--- src/rtl/pipelined_prefix_adder_if.sv ---
// Stream bundle for the pipelined prefix adder: operand beat in, result beat out.
// The adder is the slave; whoever feeds operands and drains results is the master.
interface pipelined_prefix_adder_if #(
    parameter int WIDTH = 8
);
    logic             in_valid;
    logic             in_ready;
    logic [WIDTH-1:0] in_x;
    logic [WIDTH-1:0] in_y;
    logic             in_cin;
    logic             in_sub;
    logic             out_valid;
    logic             out_ready;
    logic [WIDTH-1:0] out_sum;
    logic             out_cout;
    logic             out_ovf;
    logic             out_zero;

    modport master (
        output in_valid, in_x, in_y, in_cin, in_sub, out_ready,
        input  in_ready, out_valid, out_sum, out_cout, out_ovf, out_zero
    );

    modport slave (
        input  in_valid, in_x, in_y, in_cin, in_sub, out_ready,
        output in_ready, out_valid, out_sum, out_cout, out_ovf, out_zero
    );
endinterface

--- src/rtl/pipelined_prefix_adder.sv ---
// Pipelined Kogge-Stone adder/subtractor with valid/ready stream handshake.
// Carry-in is folded into bit 0's generate, so the final group generates are the carries.
module pipelined_prefix_adder #(
    parameter int WIDTH      = 8,
    parameter int PIPE_EVERY = 1
) (
    input  logic                   clk,
    input  logic                   rst,
    pipelined_prefix_adder_if.slave bus
);
    localparam int LEVELS = $clog2(WIDTH);
    localparam int NP     = 1 << LEVELS;

    // One global enable: a stalled output freezes every stage, bubbles included.
    logic advance;
    assign advance      = ~(bus.out_valid & ~bus.out_ready);
    assign bus.in_ready = advance;

    logic             v0;
    logic [WIDTH-1:0] x0;
    logic [WIDTH-1:0] yp0;
    logic             c00;

    // NOTE: state uses non-blocking assignments so every register samples pre-edge values.
    // NOTE: only valid bits are reset; stale data behind a cleared valid is never observed.
    always_ff @(posedge clk) begin
        if (rst) begin
            v0 <= 1'b0;
        end else if (advance) begin
            v0  <= bus.in_valid;
            x0  <= bus.in_x;
            yp0 <= bus.in_sub ? ~bus.in_y : bus.in_y;
            c00 <= bus.in_sub ^ bus.in_cin;
        end
    end

    logic [NP-1:0] g0;
    logic [NP-1:0] p0;

    // NOTE: defaults first in every always_comb, so no path leaves a bit unassigned (no latch).
    always_comb begin
        g0             = '0;
        p0             = '0;
        g0[WIDTH-1:0]  = x0 & yp0;
        p0[WIDTH-1:0]  = x0 | yp0;
        g0[0]          = g0[0] | (p0[0] & c00);
    end

    for (genvar k = 0; k < LEVELS; k++) begin : lvl
        localparam int D = 1 << k;

        logic [NP-1:0]    g_in, p_in, g_nx, p_nx, g_out, p_out;
        logic [WIDTH-1:0] h_in, h_out;
        logic             c_in, c_out, v_in, v_out;

        if (k == 0) begin : src
            assign g_in = g0;
            assign p_in = p0;
            assign h_in = x0 ^ yp0;
            assign c_in = c00;
            assign v_in = v0;
        end else begin : src
            assign g_in = lvl[k-1].g_out;
            assign p_in = lvl[k-1].p_out;
            assign h_in = lvl[k-1].h_out;
            assign c_in = lvl[k-1].c_out;
            assign v_in = lvl[k-1].v_out;
        end

        always_comb begin
            g_nx = g_in;
            p_nx = p_in;
            for (int i = D; i < NP; i++) begin
                g_nx[i] = g_in[i] | (p_in[i] & g_in[i-D]);
                p_nx[i] = p_in[i] & p_in[i-D];
            end
        end

        // The last level always feeds the output register directly, never a stage register.
        if ((k <= LEVELS - 2) && (((k + 1) % PIPE_EVERY) == 0)) begin : pipe
            always_ff @(posedge clk) begin
                if (rst) begin
                    v_out <= 1'b0;
                end else if (advance) begin
                    v_out <= v_in;
                    g_out <= g_nx;
                    p_out <= p_nx;
                    h_out <= h_in;
                    c_out <= c_in;
                end
            end
        end else begin : thru
            assign v_out = v_in;
            assign g_out = g_nx;
            assign p_out = p_nx;
            assign h_out = h_in;
            assign c_out = c_in;
        end
    end

    logic [NP-1:0]    g_f;
    logic [NP-1:0]    p_f;
    logic [WIDTH-1:0] h_f;
    logic             c_f;
    logic             v_f;
    logic [WIDTH:0]   carry;
    logic [WIDTH-1:0] sum;

    assign g_f   = lvl[LEVELS-1].g_out;
    assign p_f   = lvl[LEVELS-1].p_out;
    assign h_f   = lvl[LEVELS-1].h_out;
    assign c_f   = lvl[LEVELS-1].c_out;
    assign v_f   = lvl[LEVELS-1].v_out;
    assign carry = {g_f[WIDTH-1:0], c_f};
    assign sum   = h_f ^ carry[WIDTH-1:0];

    // Group propagates of the last level and padded generate bits have no consumer.
    logic unused_prefix;
    assign unused_prefix = &{1'b0, p_f, g_f};

    always_ff @(posedge clk) begin
        if (rst) begin
            bus.out_valid <= 1'b0;
            bus.out_sum   <= '0;
            bus.out_cout  <= 1'b0;
            bus.out_ovf   <= 1'b0;
            bus.out_zero  <= 1'b0;
        end else if (advance) begin
            bus.out_valid <= v_f;
            if (v_f) begin
                bus.out_sum  <= sum;
                bus.out_cout <= carry[WIDTH];
                bus.out_ovf  <= carry[WIDTH] ^ carry[WIDTH-1];
                bus.out_zero <= (sum == '0);
            end
        end
    end
endmodule

--- src/flat_wrapper.sv ---
// flat-port wrapper written by rule: the top's interface ports become plain ports
module pipelined_prefix_adder_flat 
#(
    parameter int WIDTH      = 8,
    parameter int PIPE_EVERY = 1
)
  (clk, rst, bus_in_valid, bus_in_x, bus_in_y, bus_in_cin, bus_in_sub, bus_out_ready, bus_in_ready, bus_out_valid, bus_out_sum, bus_out_cout, bus_out_ovf, bus_out_zero);
  pipelined_prefix_adder_if #(.WIDTH(WIDTH)) bus_i ();
  input  logic clk;
  input  logic rst;
  input wire logic [$bits(bus_i.in_valid)-1:0] bus_in_valid;
  input wire logic [$bits(bus_i.in_x)-1:0] bus_in_x;
  input wire logic [$bits(bus_i.in_y)-1:0] bus_in_y;
  input wire logic [$bits(bus_i.in_cin)-1:0] bus_in_cin;
  input wire logic [$bits(bus_i.in_sub)-1:0] bus_in_sub;
  input wire logic [$bits(bus_i.out_ready)-1:0] bus_out_ready;
  output wire logic [$bits(bus_i.in_ready)-1:0] bus_in_ready;
  output wire logic [$bits(bus_i.out_valid)-1:0] bus_out_valid;
  output wire logic [$bits(bus_i.out_sum)-1:0] bus_out_sum;
  output wire logic [$bits(bus_i.out_cout)-1:0] bus_out_cout;
  output wire logic [$bits(bus_i.out_ovf)-1:0] bus_out_ovf;
  output wire logic [$bits(bus_i.out_zero)-1:0] bus_out_zero;
  assign bus_i.in_valid = bus_in_valid;
  assign bus_i.in_x = bus_in_x;
  assign bus_i.in_y = bus_in_y;
  assign bus_i.in_cin = bus_in_cin;
  assign bus_i.in_sub = bus_in_sub;
  assign bus_i.out_ready = bus_out_ready;
  assign bus_in_ready = bus_i.in_ready;
  assign bus_out_valid = bus_i.out_valid;
  assign bus_out_sum = bus_i.out_sum;
  assign bus_out_cout = bus_i.out_cout;
  assign bus_out_ovf = bus_i.out_ovf;
  assign bus_out_zero = bus_i.out_zero;
  pipelined_prefix_adder #(.WIDTH(WIDTH), .PIPE_EVERY(PIPE_EVERY)) u_core (.clk(clk), .rst(rst), .bus(bus_i));
endmodule
--- config.mk ---
export PLATFORM = asap7
export DESIGN_NAME = pipelined_prefix_adder_flat
export DESIGN_NICKNAME = d
export VERILOG_FILES = /design/src/rtl/pipelined_prefix_adder_if.sv /design/src/rtl/pipelined_prefix_adder.sv /design/src/flat_wrapper.sv
export SDC_FILE = /design/constraint.sdc
export NUM_CORES = 1
export LEC_CHECK = 0
export ABC_CLOCK_PERIOD_IN_PS = 180
export BUFFER_PORTS_ARGS = -buffer_cell BUFx2_ASAP7_75t_R
export CORE_ASPECT_RATIO = 1.75
export CORE_MARGIN = 1
export CORE_UTILIZATION = 57
export CORNER = BC
export DETAILED_ROUTE_END_ITERATION = 10
export PLACE_DENSITY = 0.79
export REMOVE_ABC_BUFFERS = 1
export SKIP_CTS_REPAIR_TIMING = 1
export SYNTH_ARGS = -nofsm -noshare
export SYNTH_HDL_FRONTEND = slang
export SYNTH_SLANG_ARGS = --single-unit
--- constraint.sdc ---
# times in ps, capacitances in fF
create_clock -name clk -period 180 [get_ports clk]
set_input_delay 27 -clock clk [delete_from_list [all_inputs] [get_ports clk]]
set_output_delay 27 -clock clk [all_outputs]
set_load 2 [all_outputs]
* Word-level counts from Yosys, hierarchy flattened
Cells that the tools add are included. Widths: inputs -> output; s select.
Storage, ports and cells: flip-flop bits (word level) 82, bits in latches 0, RAM bits 0, ROM bits 0, bits of input ports 22, output and inout bits 13, memories kept 0
Operators by class: $add $sub $neg 0, multipliers 0, div/mod/pow operators 0, order comparisons 0, equal/unequal tests 0, shifts and indexed selects 0, muxes and demuxes 1, bitwise logic cells 60, reductions and logical operators 3
Operators with widths (count):
- $and 1x1->1 | 32
- $or 1x1->1 | 18
- $xor 8x8->8 | 2
- $and 8x8->8 | 1
- $logic_not 8->1 | 1
- $mux 8 | 1
- $not 8->8 | 1
- $or 8x8->8 | 1
- $reduce_and 2->1 | 2
- $not 1->1 | 3
- $xor 1x1->1 | 2

* Depth between registers and ports, before layout
Gate-level depths: netlist (run 1).
depth after elaboration 5, gate-level depth with buffers 6, gate-level depth less buffers 5

* Worst setup path after synthesis (run 1)
OpenSTA, ideal clock, no wires.
path type reg2reg, start point reg, netlist name u_core.bus.out_valid, end point reg u_core.lvl[1].g_out[7], library setup time 15.1 ps, arrival 142.7 ps, required time 164.9 ps, path slack 22.1 ps, stages on the path, launching flop included 7, path through DFFHQNx1 NOR2x2 INVx5 AND2x4 BUFx12f OA211x2 AOI21x1
Between the ends: cells in the longest elaborated chain, start to end 3
Ends and longest elaborated chain:
- $and 1x1->1 | RTL line pipelined_prefix_adder.sv:16 | assign advance = ~(bus.out_valid & ~bus.out_ready);
- $not 1->1 (no source line)
- $reduce_and 2->1 (no source line)
- end signal: assignment | RTL line pipelined_prefix_adder.sv:86 | g_out <= g_nx;
- end: declaration | RTL line pipelined_prefix_adder.sv:52 | logic [NP-1:0] g_in, p_in, g_nx, p_nx, g_out, p_out;
No other way between the ends. A chain may end at the register's enable or synchronous reset.

* Final worst setup path (run 1)
start point reg, netlist name u_core.bus.out_valid, end point out bus_in_ready
Between the ends: cells in the longest elaborated chain, start to end 2
Ends and longest elaborated chain:
- $and 1x1->1 | RTL line pipelined_prefix_adder.sv:16
- $not 1->1 (no source line)
- end: declaration | RTL line flat_wrapper.sv:17 | output wire logic [$bits(bus_i.in_ready)-1:0] bus_in_ready;
No other way between the ends.

==> results of run 1 <==
[Yosys cell counts]
library cell | number | area (um^2)
NAND2x2 | 1 | 0.146
INVx5 | 1 | 0.102
NAND2x1 | 26 | 2.27
AO21x1 | 16 | 1.40
BUFx2 | 9 | 0.656
OR4x1 | 1 | 0.102
BUFx3 | 4 | 0.350
AND2x4 | 2 | 0.292
AO221x1 | 6 | 0.875
OR3x1 | 9 | 0.787
DFFHQNx1 | 76 | 22.2
MAJx2 | 7 | 0.919
INVx1 | 16 | 0.700
XOR2x2 | 21 | 3.37
NOR3x1 | 1 | 0.160
AO32x1 | 1 | 0.117
BUFx4f | 2 | 0.233
BUFx12f | 1 | 0.262
OA21x2 | 23 | 2.35
NOR2x1 | 8 | 0.700
NOR2x2 | 1 | 0.146
BUFx6f | 1 | 0.146
AND3x1 | 14 | 1.22
OA211x2 | 19 | 2.22
XNOR2x2 | 4 | 0.642
OAI21x1 | 16 | 1.87
AOI21x1 | 19 | 2.22
OR2x2 | 7 | 0.612
[how the worst min path moves through the flow]
stage               depth (start not counted)                             start                                to
floorplan                                   1                       bus_in_x[0]            u_core.x0[0]$_DFFE_PP_
global placement                            1  u_core.lvl[1].p_out[6]$_DFFE_PP_  u_core.lvl[1].p_out[6]$_DFFE_PP_
detailed placement                          1  u_core.lvl[1].p_out[7]$_DFFE_PP_  u_core.lvl[1].p_out[7]$_DFFE_PP_
CTS                                         2                       bus_in_x[7]            u_core.x0[7]$_DFFE_PP_
global route                                3                       bus_in_x[2]            u_core.x0[2]$_DFFE_PP_
finish                                      3                       bus_in_x[2]            u_core.x0[2]$_DFFE_PP_
[sequential cells by signal (all words and copies together) (netlist names), 2 cells and up]
register,flops
u_core.h_f,8
u_core.lvl.p_out,10
u_core.yp0,8
u_core.bus.out_sum,8
u_core.lvl.g_out,16
u_core.lvl.h_out,8
u_core.x0,8
u_core.lvl.v_out,2
[power by group]
part	leakage, nW	switching (mW)	internal [mW]
logic	21.4	0.146	0.235
registers	11.5	0.104	0.793
clock network	1.08	0.208	0.177
total	34.0	0.458	1.20
[per-stage QoR]
stage | setup TNS (ps) | utilization (%) | cells
final | 0 | 67.3 | 457
after global routing | -0.742 | 67.3 | 457
after CTS | -16.9 | 65.9 | 445
after detailed placement | 0 | 64.0 | 429
after global placement | 0 | 64.0 | 429
after floorplan | -3259 | - | 295
[worst min-delay path: cells and delay by family]
kind | cells | cell delay, ps
buffers and inverters | 2 | 22
AOI/OAI and AO/OA | 1 | 14
[cells by family after synthesis]
family                     count (synthesis)
AOI/OAI and AO/OA                        100
DFF                                       76
and+or+nand+nor                           70
buffers and inverters                     34
xor gates and xnor gates                  25
adders and majority gates                  7
[final cells by class]
type                            count  area [um^2]  area share [%]
Clock buffer                       15         1.44            2.65
Timing Repair Buffer               58         4.96            9.11
Tap cell                           88         2.57            4.72
Clock inverter                      1       0.0729           0.134
Inverter                           17        0.802            1.47
Multi-Input combinational cell    202         22.4            41.2
Sequential cell                    76         22.2            40.7
[per-layer routing]
layer	up-vias	routed length, um
M1	1175	-
M6	0	0
M3	70	363
M4	20	39
M5	0	25
M2	1466	247
M7	-	0
==> impl_metrics.ini, run 1 <==
[outcome]
outcome = finished clean

[power]
p_leak_nw = 34.0
vdd_ir_drop_max_mv = 6.44
power_density_mw_per_mm2 = 30600
p_total_mw = 1.66

[worst_setup_path]
worst-setup-path-type = reg -> out
required_ps = 153
r2r-start = u_core.bus.out_valid$_SDFFE_PP0N_
critical_path_arrival_ps = 148
critPathSlowestCell = DFFHQNx1
reg2reg_to = u_core.lvl[0].p_out[5]$_DFFE_PP_
crit_path_start = u_core.bus.out_valid$_SDFFE_PP0N_
crit_path_max_incr_delay_ps = 46
worstRegToRegCells = 7
crit_chain = NOR2x2 -> INVx5 -> BUFx12f -> BUFx3
worstSetupStartpointType = register
crit_end = bus_in_ready
critPathMaxFanout = 12
path_buf_inv = 3
cp-end-kind = output port
reg2reg_slack_ps = 7
cp.depth = 4
critical_path.top_delay_family = flip-flops

[synthesis]
avgSynthCellArea_um2 = 0.151
synth-xor-area-share_pct = 8.53
syn_area_um2 = 47.0
yosys.cell_types.count = 28
synthAdderAreaFrac_pct = 1.95
yosysSeqAreaShare_pct = 47.1
synth_comb_area_leader = compound AO/OA/AOI/OAI gates
yosys_warnings = 1
syn_inst = 312
synth_compound_area_share_pct = 23.5
ys_seq_elements = 76
synth-simple-area-share_pct = 13.7

[cells_and_area]
final_common_cell = DFFHQNx1
area_delta_synth_final_pct = 15.7
nNetsFinal = 386
finalInstanceArea_um2 = 54.4
fillers = 457
layout_common_cells = DFFHQNx1 (76), BUFx2 (46), NAND2x1 (26), OA21x2 (23), XOR2x2 (21)
diodes = 0
drive_above_1_share_pct = 43.4

[clock_tree]
cts.sinks = 76
cts_root_buf = BUFx4
h-tree-depth = 3
cts_tree = built
clock_path_buffers = 2
clkTransAtPathRegs_ps = 17
cts_buffers = 9
worstSkewPairLatency_ps = 47

[detailed_routing]
drc = 0
avgRoutedWirePerCell_um = 1.48
routed_wl_um = 676
vias_per_cell = 5.98
drt_iter0_markers = 50
firstDrtPassIters = 3
vias = 2731
ant_nets = 0

[placed_design]
dpl-instance-area_um2 = 51.8
hpwl_um = 504
portBuffers = 34
gp_congestion = 0.525
post-place-ws_ps = 16.5

[timing]
fin_skew_ps = 3.11
relSlewSlack_pct = 86.6
report.final.slew_viol_count = 0
setup_viol = 0
max_freq_ghz = 5.72
whs_ps = 3.69
finalCritPeriodShare_pct = 97.2
hold_viol = 0
tightest_slew_ps = 42.8
period_needed_ps = 175
fin_ws_ps = 5.03

[global_routing]
grt_first_pass_wirelength_um = 1160
m4_usage_pct = 2.88
grt_use_m3_pct = 15.9
first_global_vias = 2724
use_m2_pct = 13.4
gr-max-usage-layer = M3
grt_overflow = 0
grt_max_degree = 25
grt_usage_pct = 7.31

[floorplan]
die_area_um2 = 124
start_util_pct = 58.2
core_um2 = 80.8
ios = 35
fp-row-count = 44
die_w_um = 8.87
fp.dieH_um = 14.0

[run]
maxCapViolations = 0

[hold_path]
hp-class = in -> reg
No activity file was read; power rests on OpenSTA's default activity.
==> run 2: changes to the inputs <==
CORE_MARGIN = not set   (was 1)
RECOVER_POWER = 25   (was not set)
==> run 2 against run 1 <==
- register-to-register slack about the same
- clock power about the same
- global-route usage unchanged
- sequential share of layout area about the same
- count of clock-buffer cells in the layout unchanged
- critical path depth unchanged
- highest routed layer unchanged
==> impl_metrics.ini, run 2 (synthesized netlist as in run 1, its figures left out) <==
[outcome]
outcome = finished clean

[hold_path]
holdCritStartpoint = bus_in_x[2]
whs_path_depth = 3
hp-class = in -> reg
hold_end = u_core.x0[2]$_DFFE_PP_

[detailed_routing]
vias_per_cell = 5.97
drc = 0
ant_nets = 0
avgRoutedWirePerCell_um = 1.48
firstDrtPassIters = 3
drt_iter0_markers = 50
wl_m3_um = 363
vias = 2730
top_layer_used = M5
dr_wl_m4_um = 39
m2_length_um = 247
routed_wl_um = 677

[clock_tree]
cts_root_buf = BUFx4
cts_tree = built
clkTransAtPathRegs_ps = 17
h-tree-depth = 3
worstSkewPairLatency_ps = 47
cts.sinks = 76
cts_buffers = 9
clock_path_buffers = 2

[worst_setup_path]
worstRegToRegCells = 7
r2r-start = u_core.bus.out_valid$_SDFFE_PP0N_
critical_path_arrival_ps = 148
critPathMaxFanout = 12
reg2reg_slack_ps = 7
worstSetupStartpointType = register
worst-setup-path-type = reg -> out
reg2reg_to = u_core.lvl[0].p_out[5]$_DFFE_PP_
cp-end-kind = output port
required_ps = 153

[cells_and_area]
reg.largest.list = u_core.lvl.g_out: 16 flops, u_core.lvl.p_out: 10 flops
post-route-util_pct = 67.3
regMostFlops = u_core.lvl.g_out
layout_common_cells = DFFHQNx1 (76), BUFx2 (47), NAND2x1 (26), OA21x2 (23), XOR2x2 (21)
area_delta_synth_final_pct = 15.7
diodes = 0
instances_no_fill = 457
largest_reg_flops = 16
nNetsFinal = 386
drive_above_1_share_pct = 43.4
final_common_cell = DFFHQNx1

[floorplan]
die_area_um2 = 124
fp.dieH_um = 14.0
start_util_pct = 58.2
die_w_um = 8.87
core_um2 = 80.8
ios = 35
fp-row-count = 44

[timing]
tightest_slew_ps = 42.8
fin_ws_ps = 5.32
period_needed_ps = 175
fin_skew_ps = 3.11
hold_viol = 0
setup_tns_ps = 0
max_freq_ghz = 5.72
relSlewSlack_pct = 86.6
finalCritPeriodShare_pct = 97.0
setup_viol = 0
report.final.slew_viol_count = 0

[run]
maxCapViolations = 0

[global_routing]
grt_overflow = 0
first_global_vias = 2724
grt_max_degree = 25
grt_usage_pct = 7.31
grt_first_pass_wirelength_um = 1160

[power]
power_density_mw_per_mm2 = 30600
vdd_ir_drop_max_mv = 6.43
p_total_mw = 1.66
p_leak_nw = 34.0

[placed_design]
hpwl_um = 504
gp_congestion = 0.525
portBuffers = 34
post-place-ws_ps = 16.5
dp.cells = 429
[run 2: cell types whose count changed in the layout (fill, tap and decap cells not counted)]
cell,change
BUFx2,+1
BUFx3,-1
[run 2: area by class of cell]
cell class                 instances  area (um^2)
fill                             456         26.4
inverter                          17        0.802
multi-input combinational        202         22.4
tap                               88         2.57
sequential                        76         22.2
timing repair buffer              58         4.94
clock buffer                      15         1.44
clock inverter                     1       0.0729
[run 2: through the flow]
| stage | hold WS (ps) | instance area (um^2) |
|---|---|---|
| 5_1_grt | 2.14 | 54.4 |
| 6_report | 3.69 | 54.4 |
| 4_1_cts | -8.60 | 53.3 |
| 3_5_place_dp | 34.5 | 51.8 |
| 3_3_place_gp | 34.3 | 51.8 |
| 2_1_floorplan | 30.6 | 45.4 |
[run 2: worst max-delay path by stage]
| stage | start | endpoint | slack (ps) |
|---|---|---|---|
| final | u_core.bus.out_valid$_SDFFE_PP0N_ | bus_in_ready | 5 |
| after global routing | u_core.bus.out_valid$_SDFFE_PP0N_ | bus_in_ready | -0.5 |
| after CTS | u_core.bus.out_valid$_SDFFE_PP0N_ | bus_in_ready | -17 |
| after detailed placement | u_core.bus.out_valid$_SDFFE_PP0N_ | u_core.lvl[0].p_out[5]$_DFFE_PP_ | 16 |
| after global placement | u_core.bus.out_valid$_SDFFE_PP0N_ | u_core.lvl[0].p_out[5]$_DFFE_PP_ | 19 |
| after floorplan | rst | u_core.lvl[0].p_out[2]$_DFFE_PP_ | -80 |
[run 2: layer usage]
layer	up-vias	GRT usage, %
M5	0	3.35
M4	20	2.88
M3	70	15.9
M2	1465	13.4
M7	-	0
M6	0	0
M1	1175	-
[run 2: power breakdown]
group / total, mW / switching [mW] / internal, mW
registers: 0.897 / 0.104 / 0.793
logic: 0.381 / 0.146 / 0.235
clock network: 0.385 / 0.208 / 0.177
total: 1.66 / 0.458 / 1.20
[run 2: worst max-delay path: stages (launching register included)]
cell      delay [ps]
DFFHQNx1          46
NOR2x2            14
INVx5              8
BUFx12f           14
BUFx3             15
==> run 3: changes to the inputs <==
ABC_AREA = 1   (was not set)
CTS_CLUSTER_DIAMETER = 15   (was not set)
==> run 3 against run 2 <==
- synthesized area fell by 0.77%
- critical path depth is the same
- clock skew fell by 0.69 ps
- core utilization down 0.92 points
- sequential share of layout area up 0.56 points
- largest cell class is now flip-flops and latches
- cell count is 5.5% higher
- via count fell by 2.2%
- non-clock buffer count is 1 lower
- worst setup slack better by 4.7 ps
- sequential cell count is the same
- critical path type unchanged
==> impl_metrics.ini, run 3 <==
[outcome]
outcome = finished clean

[power]
vdd_ir_drop_max_mv = 6.78
p_total_mw = 1.67
power_density_mw_per_mm2 = 31200
p_leak_nw = 31.1

[worst_setup_path]
critical_path_arrival_ps = 143
crit_chain = NOR2x2 -> BUFx6f -> INVx6 -> BUFx3
crit_path_start = u_core.bus.out_valid$_SDFFE_PP0N_
critical_path.top_delay_family = flip-flops
cp-end-kind = output port
r2r-start = u_core.bus.out_valid$_SDFFE_PP0N_
required_ps = 153
critPathMaxFanout = 5
worstSetupStartpointType = register
reg2reg_slack_ps = 11
crit_end = bus_in_ready
crit_path_max_incr_delay_ps = 49
reg2reg_to = u_core.h_f[7]$_DFFE_PP_
path_buf_inv = 3
worstRegToRegCells = 6
worst-setup-path-type = reg -> out
cp.depth = 4
critPathSlowestCell = DFFHQNx1

[detailed_routing]
wl_m3_um = 336
vias = 2669
routed_wl_um = 626
drt_iter0_markers = 28
avgRoutedWirePerCell_um = 1.30
vias_per_cell = 5.54
dr_wl_m4_um = 33
drc = 0
ant_nets = 0
m2_length_um = 232
firstDrtPassIters = 2
top_layer_used = M5

[timing]
finalCritPeriodShare_pct = 94.4
fin_skew_ps = 2.41
fin_ws_ps = 10.0
hold_viol = 0
rsz0062_at_grt = no
setup_viol = 0
period_needed_ps = 170
relSlewSlack_pct = 78.1
setup_tns_ps = 0
max_freq_ghz = 5.88
tightest_slew_ps = 70.1
report.final.slew_viol_count = 0

[global_routing]
grt_max_degree = 36
first_global_vias = 2545
grt_usage_pct = 6.73
grt_overflow = 0
grt_first_pass_wirelength_um = 1060

[synthesis]
syn_area_um2 = 46.7
dominantRegCellSynth = DFFHQNx1
yosys.cell_types.count = 25
yosysMostFrequentCell = DFFHQNx1
synth_top_area_share_pct = 47.5
synth_largest_area_cell = DFFHQNx1
syn_inst = 337
avgSynthCellArea_um2 = 0.138
ys_async_sr_fraction_pct = 0
yosysSeqAreaShare_pct = 47.5
ys_top_cells_by_area = DFFHQNx1 (48%), AO21x1 (8.8%), NOR2x1 (7.5%)
ys_seq_elements = 76
synthTopCellsByCount = DFFHQNx1 (76), INVx1 (51), AO21x1 (47)
yosys_warnings = 1

[floorplan]
die_w_um = 8.84
core_um2 = 80.8
fp-row-count = 44
fp.dieH_um = 14.0
start_util_pct = 57.7
die_area_um2 = 123
ios = 35

[clock_tree]
clock_path_buffers = 2
cts_root_buf = BUFx4
cts.sinks = 76
cts_buffers = 9
clkTransAtPathRegs_ps = 17
cts_tree = built
h-tree-depth = 3
worstSkewPairLatency_ps = 46

[cells_and_area]
largest_reg_flops = 16
final_common_cell = DFFHQNx1
nNetsFinal = 412
reg.largest.list = u_core.lvl.g_out: 16 flops, u_core.lvl.p_out: 10 flops
regMostFlops = u_core.lvl.g_out
diodes = 0
layout_common_cells = DFFHQNx1 (76), INVx1 (50), BUFx2 (48), AO21x1 (47), NOR2x1 (41)
area_delta_synth_final_pct = 15.0
drive_above_1_share_pct = 31.2
post-route-util_pct = 66.4

[hold_path]
hp-class = in -> reg
whs_path_depth = 3

[placed_design]
portBuffers = 34
gp_congestion = 0.529
post-place-ws_ps = 17.9
hpwl_um = 479

[run]
maxCapViolations = 0
==> run 3: cell types whose count changed in the layout (fill, tap and decap cells not counted), sizes merged, moves of 11 or more <==
cell	previous run	this run
AO21	16	47
INV	18	52
AO22	0	18
NAND2	27	16
NOR2	9	42
AOI21	19	4
OA211	19	1
==> run 3: metal layers <==
layer / vias up / GRT usage [%]
M3: 73 / 14.6
M6: 0 / 0
M5: 0 / 3.68
M1: 1188 / -
M7: - / 0
M4: 21 / 2.02
M2: 1387 / 12.3
==> run 3: report_power, final <==
group	internal, mW	total [mW]	switching [mW]
sequential	0.789	0.862	0.0730
combinational	0.205	0.370	0.165
clock	0.234	0.439	0.205
total	1.23	1.67	0.443
==> run 3: logic make-up (layout without fill, tap and decap cells) <==
group | Yosys count | count (layout) | synth area share (%)
XOR/XNOR | 19 | 19 | 6.53
AND/OR/NAND/NOR | 71 | 71 | 13.7
buffers and inverters | 67 | 124 | 8.84
adder cells (fa/ha/maj) | 1 | 1 | 0.281
flip-flops | 76 | 76 | 47.5
AO/OA/AOI/OAI | 103 | 103 | 23.1
==> run 3: worst min-delay path by stage <==
stage / startpoint / to / slack (ps)
after floorplan: rst / u_core.bus.out_zero$_SDFFE_PP0P_ / 22
after global placement: u_core.lvl[0].c_out$_DFFE_PP_ / u_core.c_f$_DFFE_PP_ / 34
after detailed placement: u_core.lvl[0].c_out$_DFFE_PP_ / u_core.c_f$_DFFE_PP_ / 35
after CTS: bus_in_x[5] / u_core.x0[5]$_DFFE_PP_ / -8
after global routing: bus_in_x[5] / u_core.x0[5]$_DFFE_PP_ / 2
final: rst / u_core.bus.out_zero$_SDFFE_PP0P_ / 5
==> run 3: final cells by class <==
type	count	area, um^2
repair buffers	57	4.49
flip-flops and latches	76	22.2
well taps	88	2.57
clock buffers	15	1.76
inverters	52	2.36
multi-input cells	194	20.3
fillers	452	27.2
==> run 3: through the flow <==
stage          cells  hold slack, ps  area (um^2)
4_1_cts          468           -8.29         52.5
2_1_floorplan    322            21.7         44.8
6_report         482            4.61         53.7
3_3_place_gp     453            34.2         50.8
5_1_grt          482            2.41         53.7
3_5_place_dp     453            34.6         50.8
==> run 3: tightest hold or removal path: stages <==
cell	delay, ps
BUFx2	10
BUFx2	18
AOI21x1	7
